`src/rtl/mips_pkg.sv`:
```
// Shared MIPS pipeline definitions: fetch FSM states, NOP encoding and PC step.
package mips_pkg;

  // Fetch-stage handshake states.
  typedef enum logic [1:0] {
    IDLE  = 2'd0,
    REQ   = 2'd1,
    HOLD  = 2'd2,
    DRAIN = 2'd3
  } fetch_state_t;

  // sll $0,$0,0 -- the canonical MIPS no-op.
  localparam logic [31:0] MIPS_NOP = 32'h0000_0000;

  // Byte distance between consecutive instructions.
  localparam logic [31:0] PC_STEP = 32'd4;

endpackage

```
`src/rtl/if_id_reg.sv`:
```
// Pipeline stage register holding an instruction word, its PC+4 and a valid bit.
// Flush has priority over load; with neither asserted the contents are held.
// Written generically so later stage registers can reuse it.
module if_id_reg #(
  parameter logic [31:0] NOP_WORD = 32'h0000_0000
) (
  input  logic        clk,
  input  logic        reset,
  input  logic        load,
  input  logic        flush,
  input  logic [31:0] instr_in,
  input  logic [31:0] pc4_in,
  output logic [31:0] instr,
  output logic [31:0] pc4,
  output logic        valid
);

  logic [31:0] r_instr;
  logic [31:0] r_pc4;
  logic        r_valid;

  // Stage register: squash to a bubble on flush, capture on load, otherwise hold.
  always_ff @(posedge clk or posedge reset) begin
    if (reset) begin
      r_instr <= NOP_WORD;
      r_pc4   <= 32'h0000_0000;
      r_valid <= 1'b0;
    end else if (flush) begin
      r_instr <= NOP_WORD;
      r_pc4   <= 32'h0000_0000;
      r_valid <= 1'b0;
    end else if (load) begin
      r_instr <= instr_in;
      r_pc4   <= pc4_in;
      r_valid <= 1'b1;
    end
  end

  assign instr = r_instr;
  assign pc4   = r_pc4;
  assign valid = r_valid;

endmodule

```
`src/rtl/instruction_fetch.sv`:
```
// MIPS fetch stage: req/ack handshake with instruction memory, IF/ID register
// load, one-entry hold buffer for decode stalls, and PC stall/confirm control.
// Optional build macro FETCH_PERF_CNT_EN adds perf_fetched / perf_stall_cycles.
module instruction_fetch
  import mips_pkg::*;
#(
  parameter logic [31:0] NOP_WORD = MIPS_NOP
) (
  input  logic        clk,
  input  logic        reset,
  input  logic [31:0] pc,
  input  logic        halt,
  input  logic        id_stall,
  input  logic        flush,
  output logic        imem_req,
  output logic [31:0] imem_addr,
  input  logic        imem_ack,
  input  logic [31:0] imem_rdata,
  output logic        pc_stall,
  output logic        pc_confirm,
  output logic [31:0] if_id_instr,
  output logic [31:0] if_id_pc4,
  output logic        if_id_valid
`ifdef FETCH_PERF_CNT_EN
  ,
  output logic [31:0] perf_fetched,
  output logic [31:0] perf_stall_cycles
`endif
);

  fetch_state_t r_state;
  fetch_state_t w_state_next;

  logic [31:0] r_addr_q;
  logic [31:0] r_hold_instr;
  logic [31:0] r_hold_pc4;

  logic        w_advance;
  logic        w_load;
  logic        w_hold_capture;
  logic        w_stall_cycle;
  logic [31:0] w_pc4;
  logic [31:0] w_load_instr;
  logic [31:0] w_load_pc4;

  // PC+4 wraps naturally at 32 bits.
  assign w_pc4 = pc + PC_STEP;

  // State register.
  always_ff @(posedge clk or posedge reset) begin
    if (reset) begin
      r_state <= IDLE;
    end else begin
      r_state <= w_state_next;
    end
  end

  // Next-state logic and handshake/control decode; flush overrides the normal flow.
  always_comb begin
    w_state_next   = r_state;
    w_advance      = 1'b0;
    w_load         = 1'b0;
    w_hold_capture = 1'b0;
    w_stall_cycle  = 1'b0;
    imem_req       = 1'b0;
    imem_addr      = pc;
    w_load_instr   = imem_rdata;
    w_load_pc4     = w_pc4;

    case (r_state)
      IDLE: begin
        if (!halt) begin
          w_state_next = REQ;
        end
      end

      REQ: begin
        imem_req      = 1'b1;
        imem_addr     = pc;
        w_stall_cycle = !imem_ack;
        if (flush) begin
          // An ack this cycle retires the request (data dropped); otherwise
          // it is still in flight and must be drained at the old address.
          w_state_next = imem_ack ? REQ : DRAIN;
        end else if (imem_ack) begin
          if (id_stall) begin
            w_hold_capture = 1'b1;
            w_state_next   = HOLD;
          end else begin
            w_load       = 1'b1;
            w_advance    = 1'b1;
            w_state_next = halt ? IDLE : REQ;
          end
        end
      end

      HOLD: begin
        w_stall_cycle = 1'b1;
        w_load_instr  = r_hold_instr;
        w_load_pc4    = r_hold_pc4;
        if (flush) begin
          w_state_next = halt ? IDLE : REQ;
        end else if (!id_stall) begin
          w_load       = 1'b1;
          w_advance    = 1'b1;
          w_state_next = halt ? IDLE : REQ;
        end
      end

      DRAIN: begin
        imem_req      = 1'b1;
        imem_addr     = r_addr_q;
        w_stall_cycle = 1'b1;
        if (!flush && imem_ack) begin
          w_state_next = REQ;
        end
      end

      default: begin
        w_state_next = IDLE;
      end
    endcase

    // A taken branch always lets the PC load its redirect target.
    if (flush) begin
      w_advance = 1'b1;
    end
  end

  assign pc_confirm = w_advance;
  assign pc_stall   = !w_advance;

  // Remember the address of the in-flight request so a drain can keep it stable.
  always_ff @(posedge clk or posedge reset) begin
    if (reset) begin
      r_addr_q <= 32'h0000_0000;
    end else if (r_state == REQ) begin
      r_addr_q <= pc;
    end
  end

  // One-entry hold buffer for a word that arrived while decode was stalled.
  always_ff @(posedge clk or posedge reset) begin
    if (reset) begin
      r_hold_instr <= NOP_WORD;
      r_hold_pc4   <= 32'h0000_0000;
    end else if (flush) begin
      r_hold_instr <= NOP_WORD;
      r_hold_pc4   <= 32'h0000_0000;
    end else if (w_hold_capture) begin
      r_hold_instr <= imem_rdata;
      r_hold_pc4   <= w_pc4;
    end
  end

  if_id_reg #(
    .NOP_WORD (NOP_WORD)
  ) u_if_id_reg (
    .clk      (clk),
    .reset    (reset),
    .load     (w_load),
    .flush    (flush),
    .instr_in (w_load_instr),
    .pc4_in   (w_load_pc4),
    .instr    (if_id_instr),
    .pc4      (if_id_pc4),
    .valid    (if_id_valid)
  );

`ifdef FETCH_PERF_CNT_EN
  logic [31:0] r_perf_fetched;
  logic [31:0] r_perf_stall_cycles;

  // Count valid IF/ID loads and cycles spent waiting on memory or decode.
  always_ff @(posedge clk or posedge reset) begin
    if (reset) begin
      r_perf_fetched      <= 32'h0000_0000;
      r_perf_stall_cycles <= 32'h0000_0000;
    end else begin
      if (w_load && !flush) begin
        r_perf_fetched <= r_perf_fetched + 32'd1;
      end
      if (w_stall_cycle) begin
        r_perf_stall_cycles <= r_perf_stall_cycles + 32'd1;
      end
    end
  end

  assign perf_fetched      = r_perf_fetched;
  assign perf_stall_cycles = r_perf_stall_cycles;
`endif

endmodule

```
`config.mk`:
```
export PLATFORM = ihp-sg13g2
export DESIGN_NAME = instruction_fetch
export DESIGN_NICKNAME = d
export VERILOG_FILES = /design/src/rtl/mips_pkg.sv /design/src/rtl/if_id_reg.sv /design/src/rtl/instruction_fetch.sv
export SDC_FILE = /design/constraint.sdc
export NUM_CORES = 1
export LEC_CHECK = 0
export BUFFER_PORTS_ARGS = -buffer_cell sg13g2_buf_2
export CAP_MARGIN = 20
export CELL_PAD_IN_SITES_DETAIL_PLACEMENT = 0
export CELL_PAD_IN_SITES_GLOBAL_PLACEMENT = 1
export CORE_MARGIN = 18
export CORE_UTILIZATION = 45
export CTS_CLUSTER_DIAMETER = 30
export DETAILED_ROUTE_END_ITERATION = 8
export GPL_ROUTABILITY_DRIVEN = 0
export PLACE_DENSITY_LB_ADDON = 0.1
export SLEW_MARGIN = 20
export SYNTH_ARGS = -nofsm -noshare
export SYNTH_HDL_FRONTEND = slang
export SYNTH_SLANG_ARGS = --single-unit
export TNS_END_PERCENT = 30
```
`constraint.sdc`:
```
create_clock -name clk -period 4.2 [get_ports clk]
set_clock_uncertainty 0.2 [all_clocks]
set_input_delay 0.42 -clock clk [delete_from_list [all_inputs] [get_ports clk]]
set_output_delay 0.42 -clock clk [all_outputs]
set_load 0.005 [all_outputs]
```
`ihp-sg13g2_excerpts/config.mk`:
```
# Some lines of ihp-sg13g2/config.mk
# The design's config.mk overrides what is set with ?=.
export DONT_USE_CELLS += \
sg13g2_lgcp_1 \
sg13g2_sighold \
sg13g2_slgcp_1 \
sg13g2_dfrbp_2
export IO_PLACER_V ?= Metal2
export IO_PLACER_H ?= Metal3
export MIN_ROUTING_LAYER    ?= Metal2
export MAX_ROUTING_LAYER    ?= Metal5
```
`ihp-sg13g2_excerpts/tech.lef`:
```
# Some lines of ihp-sg13g2/lef/sg13g2_tech.lef
LAYER Metal2
  TYPE ROUTING ;
  DIRECTION VERTICAL ;
  PITCH 0.48 ;
  WIDTH 0.20 ;
END Metal2
LAYER Metal3
  TYPE ROUTING ;
  DIRECTION HORIZONTAL ;
  PITCH 0.42 ;
  WIDTH 0.20 ;
END Metal3
LAYER Metal4
  TYPE ROUTING ;
  DIRECTION VERTICAL ;
  PITCH 0.48 ;
  WIDTH 0.20 ;
END Metal4
LAYER Metal5
  TYPE ROUTING ;
  DIRECTION HORIZONTAL ;
  PITCH 0.42 ;
  WIDTH 0.20 ;
END Metal5
# Some lines of ihp-sg13g2/lef/sg13g2_stdcell.lef
SITE CoreSite
  CLASS CORE ;
  SIZE 0.48 BY 3.78 ;
END CoreSite
```
`ihp-sg13g2_excerpts/setRC.tcl`:
```
# Some lines of ihp-sg13g2/setRC.tcl
# kohm/um and pF/um, for estimates until the routed wires are extracted.
set_layer_rc -layer Metal2 -resistance 2.53519E-03 -capacitance 1.69121E-04
set_layer_rc -layer Metal3 -resistance 1.54329E-03 -capacitance 1.82832E-04
set_layer_rc -layer Metal4 -resistance 6.31424E-04 -capacitance 1.66454E-04
set_layer_rc -layer Metal5 -resistance 6.84051E-04 -capacitance 8.57431E-05
set_wire_rc -signal -resistance 2.07259E-03 -capacitance 1.73072E-04
set_wire_rc -clock -resistance 2.48603E-03 -capacitance 1.44812E-04
```
`ihp-sg13g2_excerpts/cells.lib`:
```
/* Parts of the Liberty data used for synthesis and timing (excerpt, values as in the source).
   Cells: for some kinds of gate, the type with the most total area after synthesis (run 1). It also
   covers part of the worst setup path after layout (run 1). Some of that path's arcs have their
   delay table, in full. Further tables are examples, with their first few index points only.
   Everything else is left out. */
/* ihp-sg13g2/lib/sg13g2_stdcell_typ_1p20V_25C.lib */
library (sg13g2_stdcell_typ_1p20V_25C) {
  delay_model : table_lookup;
  capacitive_load_unit (1,pf);
  leakage_power_unit : "1pW";
  time_unit : "1ns";
  voltage_unit : "1V";
  nom_temperature : 25;
  nom_voltage : 1.2;
  operating_conditions (sg13g2_stdcell_typ_1p20V_25C) {
    process : 1;
    temperature : 25;
    voltage : 1.2;
  }
  power_lut_template (POWER_7x7ds1) {
    variable_1 : input_transition_time;
    variable_2 : total_output_net_capacitance;
  }
  lu_table_template (TIMING_DELAY_7x7ds1) {
    variable_1 : input_net_transition;
    variable_2 : total_output_net_capacitance;
  }
  power_lut_template (passive_POWER_7x1ds1) {
    variable_1 : input_transition_time;
  }
  cell (sg13g2_buf_2) {
    area : 9.072;
    pin (X) {
      direction : "output";
      function : "A";
      max_capacitance : 0.6;
      timing () {
        related_pin : "A";
        timing_sense : positive_unate;
        timing_type : combinational;
        cell_fall (TIMING_DELAY_7x7ds1) {
          index_1 ("0.0186, 0.0966, 0.174, 0.3294, 0.6408, 1.263, 2.5074");
          index_2 ("0.001, 0.0468, 0.078, 0.1296, 0.216, 0.36, 0.6");
          values ( \
            "0.0610477, 0.122568, 0.157706, 0.215185, 0.311077, 0.470558, 0.736255", \
            "0.0973287, 0.160149, 0.195372, 0.252816, 0.348678, 0.508213, 0.773823", \
            "0.121182, 0.185907, 0.221283, 0.278717, 0.374545, 0.533945, 0.799671", \
            "0.154834, 0.224317, 0.259635, 0.317004, 0.4127, 0.572011, 0.837483", \
            "0.200369, 0.278554, 0.314848, 0.371552, 0.466412, 0.625818, 0.890958", \
            "0.25536, 0.348347, 0.386094, 0.442896, 0.537948, 0.696205, 0.961124", \
            "0.323575, 0.436744, 0.478766, 0.539276, 0.635419, 0.794093, 1.05872" \
          );
        }
      }
    }
    pin (A) {
      direction : "input";
      capacitance : 0.00261926;
    }
  }
  cell (sg13g2_dfrbpq_1) {
    area : 48.9888;
    cell_leakage_power : 510.516;
    pin (Q) {
      direction : "output";
      function : "IQ";
      max_capacitance : 0.3;
    }
    pin (CLK) {
      direction : "input";
      capacitance : 0.00276968;
      internal_power () {
        rise_power (passive_POWER_7x1ds1) {
          index_1 ("0.0186, 0.0966");
          values ( \
            "0.0110468, 0.0106605" \
          );
        }
      }
    }
    pin (D) {
      direction : "input";
      capacitance : 0.00141962;
    }
    pin (RESET_B) {
      direction : "input";
      capacitance : 0.00508666;
    }
    ff (IQ,IQN) {
      clear : "RESET_B'";
      clocked_on : "CLK";
      next_state : "D";
    }
  }
  cell (sg13g2_mux2_1) {
    area : 18.144;
    cell_leakage_power : 246.339;
    pin (X) {
      direction : "output";
      function : "(!S*A0)+(S*A1)";
      max_capacitance : 0.3;
      internal_power () {
        related_pin : "S";
        rise_power (POWER_7x7ds1) {
          index_1 ("0.0186, 0.0966, 0.174");
          index_2 ("0.001, 0.0234, 0.039");
          values ( \
            "0.00907677, 0.00945737, 0.00948487", \
            "0.00898543, 0.00934673, 0.00940513", \
            "0.00895423, 0.00924473, 0.00930633" \
          );
        }
      }
    }
    pin (A0) {
      direction : "input";
      capacitance : 0.00278055;
    }
    pin (A1) {
      direction : "input";
      capacitance : 0.00288461;
    }
    pin (S) {
      direction : "input";
      capacitance : 0.00505031;
    }
  }
  cell (sg13g2_nand2_1) {
    area : 7.2576;
    pin (Y) {
      direction : "output";
      function : "!(A*B)";
      max_capacitance : 0.3;
      timing () {
        related_pin : "A";
        timing_sense : negative_unate;
        timing_type : combinational;
        cell_fall (TIMING_DELAY_7x7ds1) {
          index_1 ("0.0186, 0.0966, 0.174, 0.3294, 0.6408, 1.263, 2.5074");
          index_2 ("0.001, 0.0234, 0.039, 0.0648, 0.108, 0.18, 0.3");
          values ( \
            "0.0301493, 0.124142, 0.187883, 0.29313, 0.469409, 0.762919, 1.25192", \
            "0.0529312, 0.165599, 0.230177, 0.335584, 0.511926, 0.805905, 1.2946", \
            "0.0657727, 0.201198, 0.27019, 0.377409, 0.55381, 0.84744, 1.33675", \
            "0.083334, 0.257155, 0.338092, 0.455491, 0.636576, 0.930417, 1.41947", \
            "0.108238, 0.339725, 0.442995, 0.58445, 0.789091, 1.09727, 1.58804", \
            "0.142924, 0.458353, 0.594399, 0.778627, 1.03151, 1.38982, 1.91688", \
            "0.191579, 0.617376, 0.80621, 1.05328, 1.38733, 1.84044, 2.47157" \
          );
        }
      }
    }
    pin (A) {
      direction : "input";
      capacitance : 0.00288593;
    }
    pin (B) {
      direction : "input";
      capacitance : 0.00297812;
    }
  }
  cell (sg13g2_nor2_1) {
    area : 7.2576;
    cell_leakage_power : 82.9235;
    pin (Y) {
      direction : "output";
      function : "!(A+B)";
      max_capacitance : 0.3;
    }
    pin (A) {
      direction : "input";
      capacitance : 0.00304068;
    }
    pin (B) {
      direction : "input";
      capacitance : 0.00291906;
    }
  }
}
```
# Word-level counts from Yosys, hierarchy flattened
# Index checks and enable logic that the tools add are counted.
totals:
  register_bits: 163
  in_bits: 70
  elab_cells: 58
  out_inout_bits: 100
classes:
  add_sub_neg: 1
  n_eq_ne: 7
  n_reduce_logical: 8
  muxes: 35
ops:
  columns: ["op", "n"]
  rows:
  - ["$mux 32", 11]
  - ["$add 32x3->32 const B", 1]
  - ["$mux 2", 8]
  - ["$mux 1", 13]
  - ["$pmux 2 s4", 1]
  - ["$ne 3x3->1 const B", 2]
  - ["$eq 2x2->1 const B", 2]
  - ["$ne 2x2->1 const B", 2]
  - ["$pmux 1 s2", 2]
  - ["$reduce_and 4->1", 1]
  - ["$reduce_bool 2->1", 2]
  - ["$eq 2x1->1 const B", 1]
  - ["$logic_not 1->1", 2]
  - ["$logic_not 2->1", 1]
  - ["$reduce_or 2->1", 1]
  - ["$logic_and 1x1->1", 1]

# Longest topological paths before layout
# Gate-level depths: netlist (run 1).
depth:
  depth_word: 6
  mapped_depth: 9

# Hierarchy
# A second synthesis (run 1) with hierarchy kept.
hier_totals:
  cells_unflattened: 818
  area_unflattened_um2: 15252.3
modules_own_cells:
  columns: ["module", "area_per_inst_um2", "n_inst", "cells_per_inst", "seq_area_each_um2"]
  rows:
  - ["instruction_fetch", 9662.1, 1, 537, 4800.9]
  - ["if_id_reg", 5590.2, 1, 281, 3184.3]

# Worst setup path after synthesis (run 1)
# OpenSTA, ideal clock, no wires.
synth_timing:
  path_kind: "input -> register"
  startpoint: "input port pc[4]"
  endpoint: "register u_if_id_reg.r_pc4[25], in the netlist u_if_id_reg.pc4[25]"
  setup_time_ns: 0.130
  cell_stages: 8
  arrival_ns: 1.377
  setup_slack_ns: 2.492
  cell_sequence: "buf_8 -> nand4_1 -> buf_8 -> nor4_2 -> buf_8 -> nand4_1 -> xor2_1 -> o21ai_1"
synth_via:
  elab_chain_cells: 4
synth_lines:
  columns: ["item", "line", "text"]
  rows:
  - ["start: declaration", "instruction_fetch.sv:11", "input logic [31:0] pc,"]
  - ["$add 32x3->32", "instruction_fetch.sv:47", "assign w_pc4 = pc + PC_STEP;"]
  - ["$mux 32", "instruction_fetch.sv:70", "case (r_state)"]
  - ["$mux 32", "if_id_reg.sv:32", "end else if (load) begin"]
  - ["$mux 32", "if_id_reg.sv:28", "end else if (flush) begin"]
  - ["end signal: assignment", "if_id_reg.sv:34", "r_pc4 <= pc4_in;"]
  - ["end: declaration", "if_id_reg.sv:19", "logic [31:0] r_pc4;"]
# No other way between the ends. The select of a mux whose other input is x is not followed.
# A chain may end at the register's enable or synchronous reset.

# Worst setup path after layout (run 1)
layout_timing:
  startpoint: "register r_state[0]"
  endpoint: "output port imem_addr[12]"
layout_via:
  elab_chain_cells: 2
layout_lines:
  columns: ["item", "line", "text"]
  rows:
  - ["start: declaration", "instruction_fetch.sv:31", "fetch_state_t r_state;"]
  - ["start signal: assignment", "instruction_fetch.sv:54", "r_state <= w_state_next;"]
  - ["$eq 2x2->1", "instruction_fetch.sv:70", null]
  - ["$mux 32", "instruction_fetch.sv:70", null]
  - ["end: declaration", "instruction_fetch.sv:16", "output logic [31:0] imem_addr,"]
# No other way between the ends.

# The excerpt's cells in the synthesized netlist (run 1)
synth_cells_by_type:
  columns: ["cell", "n", "area_um2"]
  rows:
  - ["dfrbpq_1", 163, 7985.2]
  - ["mux2_1", 97, 1760.0]
  - ["nor2_1", 77, 558.8]
  - ["nand2_1", 66, 479.0]
  - ["buf_2", 13, 117.9]
  - ["types not in the excerpt (25)", 373, 3745.3]
  - ["all cells", 789, 14646.2]

# Worst setup path after layout (run 1), arc by arc
# With extracted wires. A load is pins plus wire; the timer also models wire resistance, so a delay can differ from the table's value at that load.
layout_path_start:
  path_kind: "register -> output"
  launch_clk_at_ns: 0.3694
layout_arcs:
  columns: ["cell", "pins", "edge_in_out", "wire_delay_in_ns", "input_slew_ns", "fanout", "load_cap_pF", "cell_delay_ns"]
  rows:
  - ["dfrbpq_1", "CLK -> Q", "rise -> rise", 0.0000, 0.0260, 7, 0.0268, 0.2345]
  - ["buf_1", "A -> X", "rise -> rise", 0.0001, 0.1144, 7, 0.0285, 0.1682]
  - ["nand2_1", "A -> Y", "rise -> fall", 0.0002, 0.1222, 5, 0.0480, 0.2793]
  - ["buf_1", "A -> X", "fall -> fall", 0.0019, 0.2792, 8, 0.0490, 0.2412]
  - ["buf_1", "A -> X", "fall -> fall", 0.0002, 0.1577, 8, 0.0528, 0.2245]
  - ["mux2_2", "S -> X", "fall -> fall", 0.0000, 0.1680, 1, 0.0040, 0.1883]
  - ["buf_2", "A -> X", "fall -> fall", 0.0000, 0.0384, 1, 0.0085, 0.0804]
layout_path_end:
  arrival_ns: 1.7882
  t_required_ns: 3.5800
  setup_slack_ns: 1.7918

==> flow_metrics.tcl, run 1 <==
set metrics [dict create \
    status "finished with violations" \
    violations "fanout limit" \
    numPortBuffers 169 \
    r2r_slack_ns 1.95 \
    reg2reg_depth 10 \
    power.total_mw 4.92 \
    yosysMostFrequentCell "dfrbpq_1" \
    ys_ff_latch 163 \
    synthTopCellsByArea "dfrbpq_1 (55%), mux2_1 (12%), nor2_1 (3.8%)" \
    max-clock-path-buffers 3 \
    post-route-period-util_pct 57.3 \
    vias 6299 \
    netlist_area_um2 14600 \
    taps 0 \
    io_pins 170 \
    hold_start "imem_rdata[20]" \
    chipWidth_um 216 \
    start_util_pct 45.8 \
    cp_max_fo 8 \
    num_rows 47 \
    finalCriticalPeriod_ns 2.41 \
    path_class "reg2out" \
    grt_pass1_wl_mm 47.3 \
    irDropWorstVdd_uv 5690 \
    synth.top_cell.area_share_pct 54.5 \
    cts_root_buf "buf_8" \
    grt_max_degree 17 \
    grt_use_total_pct 8.59 \
    synth-warning-count 1 \
    core_area_um2 32000 \
    final-hold-violation-count 0 \
    slew_violations 0 \
    routed_wl_mm 30.4 \
    antenna_found_initial 0 \
    yosysUniqueCellTypes 30 \
    finalSetupTns_ns 0 \
    syn_inst 789 \
    routed-wl-metal4_um 354 \
    cp_common_cell "buf_1" \
    cts_setup_buffers 0 \
    critical-path-max-stage-delay_ns 0.28 \
    drive_above_1_share_pct 21.7 \
    reg2reg_to "u_if_id_reg.instr[1]$_DFFE_PP0P_" \
    metal2_length_mm 15.7 \
    wl_per_cell_um 29.4 \
    whs_path_depth 3 \
    grt_setup_unrepaired "false" \
    worstHoldEndpoint "r_hold_instr[20]$_DFFE_PP0P_" \
    dieArea_um2 46800 \
    startpoint_type "flop" \
    final_antenna_net_count 0 \
    cap_violations 0 \
    dpl.hpwl_mm 23.9 \
    end_kind "primary output" \
    first_pass_iters 4 \
    cts.clk_slew.worst_paths_ns 0.03 \
    dpl_cell_area_um2 16200 \
    synthesis.nets 859 \
    clkSinkCount 163 \
    route.metal3.wl_mm 14.3 \
    clock_latency_ns 0.37 \
    cellPowerDensity_nw_per_um2 278 \
    final_area_um2 17700 \
    area_growth_pct 20.8 \
    power_leakage_nw 999 \
    fmax_mhz 415 \
    synth_largest_area_cell "dfrbpq_1" \
    path_cells "buf_1 -> nand2_1 -> buf_1 -> buf_1 -> mux2_2 -> buf_2" \
    critical_path_arrival_ns 1.79 \
    final_nets 1103 \
    synth.avg_cell_area_um2 18.6 \
    drc_errors 0 \
    ys.flop_type "dfrbpq_1" \
    cts_tree "done" \
    setup_viol 0 \
    cts_buffers 49 \
    slowest_stage "nand2_1" \
    drtIter0Drc 251 \
    cp.required_ns 3.58 \
    grt_pass1_vias 6911 \
    rr_startpoint "r_state[1]$_DFFE_PP0P_" \
    antenna_cells 0 \
    die_h_um 216 \
    cts_max_level 5 \
    worst-slew-pin-transition_ns 0.405 \
    netlist_top_cells_count "dfrbpq_1 (163), mux2_1 (97), nor2_1 (77)" \
    grt-ovfl-total 0 \
    min_path_type "in2reg" \
    relSlewSlack_pct 83.8 \
    drv_fanout 1 \
    seq_area_frac_synth_pct 54.5 \
    via_per_inst 6.09 \
]
## metrics by stage
stage | utilization [%] | instances | hold WS [ns] | setup WS [ns]
after detailed placement | 50.5 | 981 | 0.0747 | 1.92
after CTS | 55.3 | 1034 | 0.0139 | 1.79
after floorplan | - | 789 | 0.0610 | 0.599
final | 55.3 | 1034 | 0.0382 | 1.79
after global routing | 55.3 | 1034 | 0.0199 | 1.69
after global placement | 50.5 | 981 | 0.0703 | 1.99
## layout by cell type, fill, tap and decap left out, drive strengths merged
master and count:
a221oi 2, mux2 99, nor2 77, and3 4
buf 314, dfrbpq 163, and4 16, nand3b 1
nor2b 6, a22oi 39, nand4 10, dlygate4sd3 1
nand3 16, o21ai 61, a21o 11, nor3 38
nand2 67, and2 3, inv 46, nand2b 3
a21oi 24, nor4 4, xor2 20, xnor2 9
## power by group
| group | total (mW) | internal [mW] | switching [mW] |
|---|---|---|---|
| Clock | 1.65 | 1.13 | 0.514 |
| Combinational | 0.748 | 0.396 | 0.352 |
| Sequential | 2.52 | 2.44 | 0.0860 |
| Total | 4.92 | 3.96 | 0.952 |
## layer usage
layer   track usage [%]  share of wire [%]
Metal2             20.5                 52
Metal4                0                1.2
Metal5                0                  0
Metal3             14.5                 47
## critical path, delay by kind of cell (launching register included)
kind	cells	cell delay, ns
muxes	1	0.19
buffers and inverters	4	0.71
and+or+nand+nor	1	0.28
DFF	1	0.23
## logic make-up after synthesis
group / share of synthesized area, %
and+or+nand+nor: 14.5
muxes: 12.3
DFF: 54.5
xor gates and xnor gates: 2.87
buffers and inverters: 6.54
AOI/OAI and AO/OA: 9.31
## flip-flops by register name, indices dropped and copies added (netlist names)
register,cells
u_if_id_reg.valid,1
r_hold_pc4,32
r_hold_instr,32
r_addr_q,32
r_state,2
u_if_id_reg.instr,32
u_if_id_reg.pc4,32
## how the worst max path moves through the flow
stage | start | cells after the start | end
after floorplan | reset | 1 | r_addr_q[0]$_DFFE_PP0P_
after global placement | imem_ack | 10 | u_if_id_reg.instr[30]$_DFFE_PP0P_
after detailed placement | imem_ack | 10 | u_if_id_reg.instr[4]$_DFFE_PP0P_
after CTS | r_state[0]$_DFFE_PP0P_ | 6 | imem_addr[12]
after global routing | r_state[0]$_DFFE_PP0P_ | 6 | imem_addr[6]
final | r_state[0]$_DFFE_PP0P_ | 6 | imem_addr[12]
## repair_timing
item / 4_1_cts / 5_1_grt
hold buffers: 1 / 0
endpoints found under the hold margin: 1 / 0
resized for setup: 0 / 0
## layout make-up
class | instances | area (um^2)
clock inverters | 3 | 16.3
flip-flops and latches | 163 | 7990
inverters | 43 | 234
fillers | 1770 | 14300
repair buffers | 266 | 2250
clock buffers | 49 | 1500
multi-input cells | 510 | 5700
(Power assumes the default switching activity.)
==> run 2, diff against run 1 <==
CORE_UTILIZATION = 41   (was 45)
clock period = 2.1 ns   (was 4.2 ns; I/O delays follow)
==> run 2 against run 1 <==
Compared with the run above:
- the run still ends with fanout limit unresolved
- setup slack worse by 1.6 ns
- sequential cell count stayed put
- non-clock buffer count is 79 higher
- hold slack worse by 0.0018 ns
- sequential power is 100% higher
- combinational power is 120% higher
- highest routed layer unchanged
- final cell count is 7.6% higher
- die area is 8.1% higher
==> flow_metrics.tcl, run 2 (synthesis results as in run 1) <==
set metrics [dict create \
    worst-slew-pin-transition_ns 0.388 \
    relSlewSlack_pct 84.5 \
    die_h_um 225 \
    max-clock-path-buffers 3 \
    final-hold-violation-count 0 \
    start_util_pct 41.9 \
    path_class "in2out" \
    place_inst 991 \
    setup_viol 0 \
    cts_root_buf "buf_8" \
    chipWidth_um 225 \
    layout_common_cells "buf_2 (179), dfrbpq_1 (163), mux2_1 (97)" \
    startpoint_type "primary input" \
    numPortBuffers 169 \
    multi_input_area_um2 5720 \
    min_path_type "in2reg" \
    grt_use_metal2_pct 21.1 \
    slew_violations 0 \
    finalNonFillerCells 1113 \
    grt_setup_unrepaired "false" \
    io_pins 170 \
    area_growth_pct 29.3 \
    finalHoldWorstSlack_ns 0.0364 \
    antenna_found_initial 0 \
    finalCriticalPeriod_ns 1.91 \
    clock_latency_ns 0.37 \
    power_leakage_nw 1130 \
    cts.clk_slew.worst_paths_ns 0.03 \
    grt_pass1_wl_mm 50.4 \
    cp.required_ns 1.69 \
    grtUsagemetal4_pct 0 \
    end_kind "primary output" \
    grt-ovfl-total 0 \
    ff_latch_area_um2 7990 \
    violations "fanout limit" \
    cp_common_cell "buf_2" \
    finalSetupTns_ns 0 \
    taps 0 \
    path_delay_family "buffers and inverters" \
    crit_path_start "imem_ack" \
    dpl_cell_area_um2 16300 \
    antenna_cells 0 \
    final_antenna_net_count 0 \
    rr_startpoint "r_state[1]$_DFFE_PP0P_" \
    hold_start "id_stall" \
    cellPowerDensity_nw_per_um2 527 \
    critical_path_arrival_ns 1.50 \
    final_nets 1182 \
    busiest_layer "Metal2" \
    vias 6601 \
    drtIter0Drc 289 \
    drive_above_1_share_pct 21.7 \
    critical_path_buf_inv_count 5 \
    core_area_um2 34900 \
    nFillCells 1920 \
    first_pass_iters 4 \
    cts_tree "done" \
    grt_use_metal3_pct 13.6 \
    critical-path-max-stage-delay_ns 0.36 \
    grt_use_total_pct 8.48 \
    cts_max_level 5 \
    clkSinkCount 163 \
    irDropWorstVdd_uv 5290 \
    cap_violations 0 \
    cp_max_fo 8 \
    grt_pass1_vias 7229 \
    slowest_stage "dlygate4sd3_1" \
    dpl.hpwl_mm 25.1 \
    drv_fanout 1 \
    cts_buffers 49 \
    drc_errors 0 \
    fmax_mhz 523 \
    dieArea_um2 50600 \
    via_per_inst 5.93 \
    utilization_pct 54.2 \
    path_cells "dlygate4sd3_1 -> buf_2 -> nand3b_1 -> a21oi_2 -> nor2_2 -> buf_1 -> inv_1 -> buf_2" \
    num_rows 49 \
    wl_per_cell_um 29.1 \
    post-route-period-util_pct 91.0 \
    routed_wl_mm 32.4 \
    final_common_cell "buf_2" \
    grt_max_degree 17 \
    status "finished with violations" \
    final_area_um2 18900 \
    cts_setup_buffers 0 \
]
-- run 2: final cells by class --
| class | instances | area share [%] |
|---|---|---|
| multi-input combinational | 510 | 30.2 |
| timing repair buffer | 345 | 18.4 |
| clock inverter | 3 | 0.0862 |
| sequential | 163 | 42.2 |
| inverter | 43 | 1.25 |
| clock buffer | 49 | 7.94 |
-- run 2: path summary, 6_finish.rpt --
| kind | end | depth (start not counted) | slack (ns) |
|---|---|---|---|
| min in group asynchronous | r_hold_pc4[10]$_DFFE_PP0P_ | 3 | 0.06 |
| max in group asynchronous | r_hold_pc4[31]$_DFFE_PP0P_ | 5 | 1.18 |
| worst min-delay path | u_if_id_reg.pc4[31]$_DFFE_PP0P_ | 5 | 0.04 |
| worst max-delay path | pc_confirm | 8 | 0.19 |
| worst max register to register | r_state[1]$_DFFE_PP0P_ | 6 | 0.32 |
| worst min register to register | r_hold_pc4[9]$_DFFE_PP0P_ | 2 | 0.08 |
-- run 2: metrics by stage --
stage               power, mW  worst slack (ns)
floorplan                6.01            0.0694
global placement         6.59             0.354
detailed placement       6.63             0.337
CTS                      10.0            0.0175
global route             10.3            0.0862
finish                   9.98             0.188
-- run 2: tightest hold or removal path, cell delays in order --
cell and delay (ns):
buf_2 0.10, o21ai_1 0.10, a221oi_1 0.07, nand2_1 0.04, o21ai_1 0.04
-- run 2: what timing repair did --
item | CTS | global route
hold buffers | 70 | 0
hold endpoints to repair | 153 | 0
setup endpoints to repair | 0 | 10
gates resized for setup | 0 | 3
-- run 2: power by group --
group / internal [mW] / switching [mW]
Sequential: 4.88 / 0.172
Clock: 2.26 / 1.04
Combinational: 0.895 / 0.738
-- run 2: per-layer routing --
metal / up-vias / routed length [um]
Metal3: 52 / 14600
Metal4: 0 / 397
Metal1: 3497 / -
Metal5: - / 0
Metal2: 3052 / 17400
==> run 3, diff against run 2 <==
CORE_ASPECT_RATIO = 1.75   (was unset)
==> run 3 against run 2 <==
Compared with the run above:
- the flow still finishes with violations (fanout limit)
- setup slack worse by 0.016 ns
- die area up 1.1%
- clock-buffer cell count unchanged
- utilization up 0.17 points
- via count up 1.6%
- power down 0.11%
==> flow_metrics.tcl, run 3 (synthesis results as in run 1) <==
set metrics [dict create \
    status "finished with violations" \
    violations "fanout limit" \
    final_nets 1195 \
    critical_path_buf_inv_count 3 \
    grt_use_total_pct 8.52 \
    path_class "reg2out" \
    antenna_cells 0 \
    max-clock-path-buffers 3 \
    path_delay_family "buffers and inverters" \
    end_kind "primary output" \
    finalHoldWorstSlack_ns 0.0494 \
    drc_errors 0 \
    power.total_mw 9.97 \
    cts_buffers 49 \
    grt_setup_unrepaired "false" \
    slew_violations 0 \
    start_util_pct 41.8 \
    place_inst 1003 \
    critical-path-max-stage-delay_ns 0.25 \
    grtUsagemetal4_pct 0 \
    drive_above_1_share_pct 21.3 \
    final_antenna_net_count 0 \
    cts_root_buf "buf_8" \
    worst-slew-pin-transition_ns 0.426 \
    min_path_type "in2reg" \
    taps 0 \
    clkSinkCount 163 \
    fmax_mhz 519 \
    critical_path_arrival_ns 1.52 \
    wl_per_cell_um 28.5 \
    core_area_um2 35000 \
    vias 6707 \
    clock_latency_ns 0.37 \
    cp_max_fo 8 \
    relSlewSlack_pct 83.0 \
    grt_pass1_vias 7400 \
    via_per_inst 5.96 \
    first_pass_iters 4 \
    drtIter0Drc 225 \
    busiest_layer "Metal2" \
    io_pins 170 \
    power_leakage_nw 1140 \
    cts.clk_slew.worst_paths_ns 0.03 \
    route.metal3.wl_mm 14.0 \
    metal2_length_mm 17.7 \
    area_growth_pct 30.1 \
    num_rows 65 \
    cellPowerDensity_nw_per_um2 523 \
    finalCriticalPeriod_ns 1.93 \
    grt_use_metal2_pct 21.6 \
    path_cells "buf_1 -> nand2_2 -> buf_1 -> mux2_1 -> buf_2" \
    cp.required_ns 1.69 \
    irDropWorstVdd_uv 4070 \
    slowest_stage "buf_1" \
    utilization_pct 54.4 \
    cp_common_cell "buf_1" \
    setup_viol 0 \
    startpoint_type "flop" \
    final_common_cell "buf_2" \
    final-hold-violation-count 0 \
    grt_use_metal3_pct 13.2 \
    nFillCells 1886 \
    cap_violations 0 \
    routed-wl-metal4_um 373 \
    numPortBuffers 169 \
    die_h_um 286 \
    antenna_found_initial 0 \
    post-route-period-util_pct 91.8 \
    finalSetupTns_ns 0 \
    layout_common_cells "buf_2 (180), dfrbpq_1 (163), buf_1 (104)" \
    grt_max_degree 17 \
    drv_fanout 1 \
    cts_tree "done" \
    routed_wl_mm 32.1 \
    chipWidth_um 179 \
    grt_pass1_wl_mm 50.4 \
    dpl.hpwl_mm 25.1 \
    dieArea_um2 51200 \
    grt-ovfl-total 0 \
    cts_max_level 5 \
    finalNonFillerCells 1126 \
]
-- run 3: worst paths after layout --
| kind | startpoint | end | slack [ns] | cells past startpoint |
|---|---|---|---|---|
| setup reg to reg | r_state[1]$_DFFE_PP0P_ | r_state[1]$_DFFE_PP0P_ | 0.28 | 8 |
| setup / recovery | r_state[0]$_DFFE_PP0P_ | imem_addr[25] | 0.17 | 5 |
| hold reg to reg | r_hold_pc4[15]$_DFFE_PP0P_ | r_hold_pc4[15]$_DFFE_PP0P_ | 0.08 | 2 |
| max in group asynchronous | reset | u_if_id_reg.pc4[18]$_DFFE_PP0P_ | 0.73 | 6 |
| hold / removal | id_stall | u_if_id_reg.pc4[31]$_DFFE_PP0P_ | 0.05 | 5 |
| min in group asynchronous | reset | r_hold_instr[15]$_DFFE_PP0P_ | 0.27 | 3 |
-- run 3: per-stage QoR --
step | setup WS [ns] | cell area, um^2
2_1_floorplan | 0.0694 | 14600
4_1_cts | 0.120 | 19000
3_3_place_gp | 0.207 | 16400
6_report | 0.173 | 19000
5_1_grt | 0.00144 | 19000
3_5_place_dp | 0.184 | 16400
-- run 3: where the power goes --
| group | internal, mW | switching, mW | total, mW |
|---|---|---|---|
| Combinational | 0.894 | 0.740 | 1.63 |
| Sequential | 4.88 | 0.173 | 5.05 |
| Clock | 2.26 | 1.02 | 3.29 |
| Total | 8.03 | 1.94 | 9.97 |
-- run 3: worst register-to-register path, delay by kind of cell, from the launching register on --
family | cells | stage delay [ns]
buf+inv | 4 | 0.97
compound gates | 3 | 0.25
flops | 1 | 0.19
simple gates | 1 | 0.09
-- run 3: cell type report --
type                       instances  area, um^2  area share, %
clock buffer                      49        1500           7.90
clock inverter                     3        16.3         0.0857
inverter                          43         236           1.24
multi-input combinational        510        5710           30.0
sequential                       163        7990           41.9
timing repair buffer             358        3600           18.9
-- run 3: timing repair --
action                                  4_1_cts  5_1_grt
endpoints found under the setup margin        8        0
setup buffers                                 0        0
hold buffers                                 71        0
hold endpoints to repair                    157        0
gates resized for setup                       1        0
-- run 3: layer usage --
| layer | vias up | part of all wire [%] |
|---|---|---|
| Metal1 | 3512 | - |
| Metal2 | 3115 | 55 |
| Metal3 | 80 | 44 |
| Metal4 | 0 | 1.2 |
| Metal5 | - | 0 |
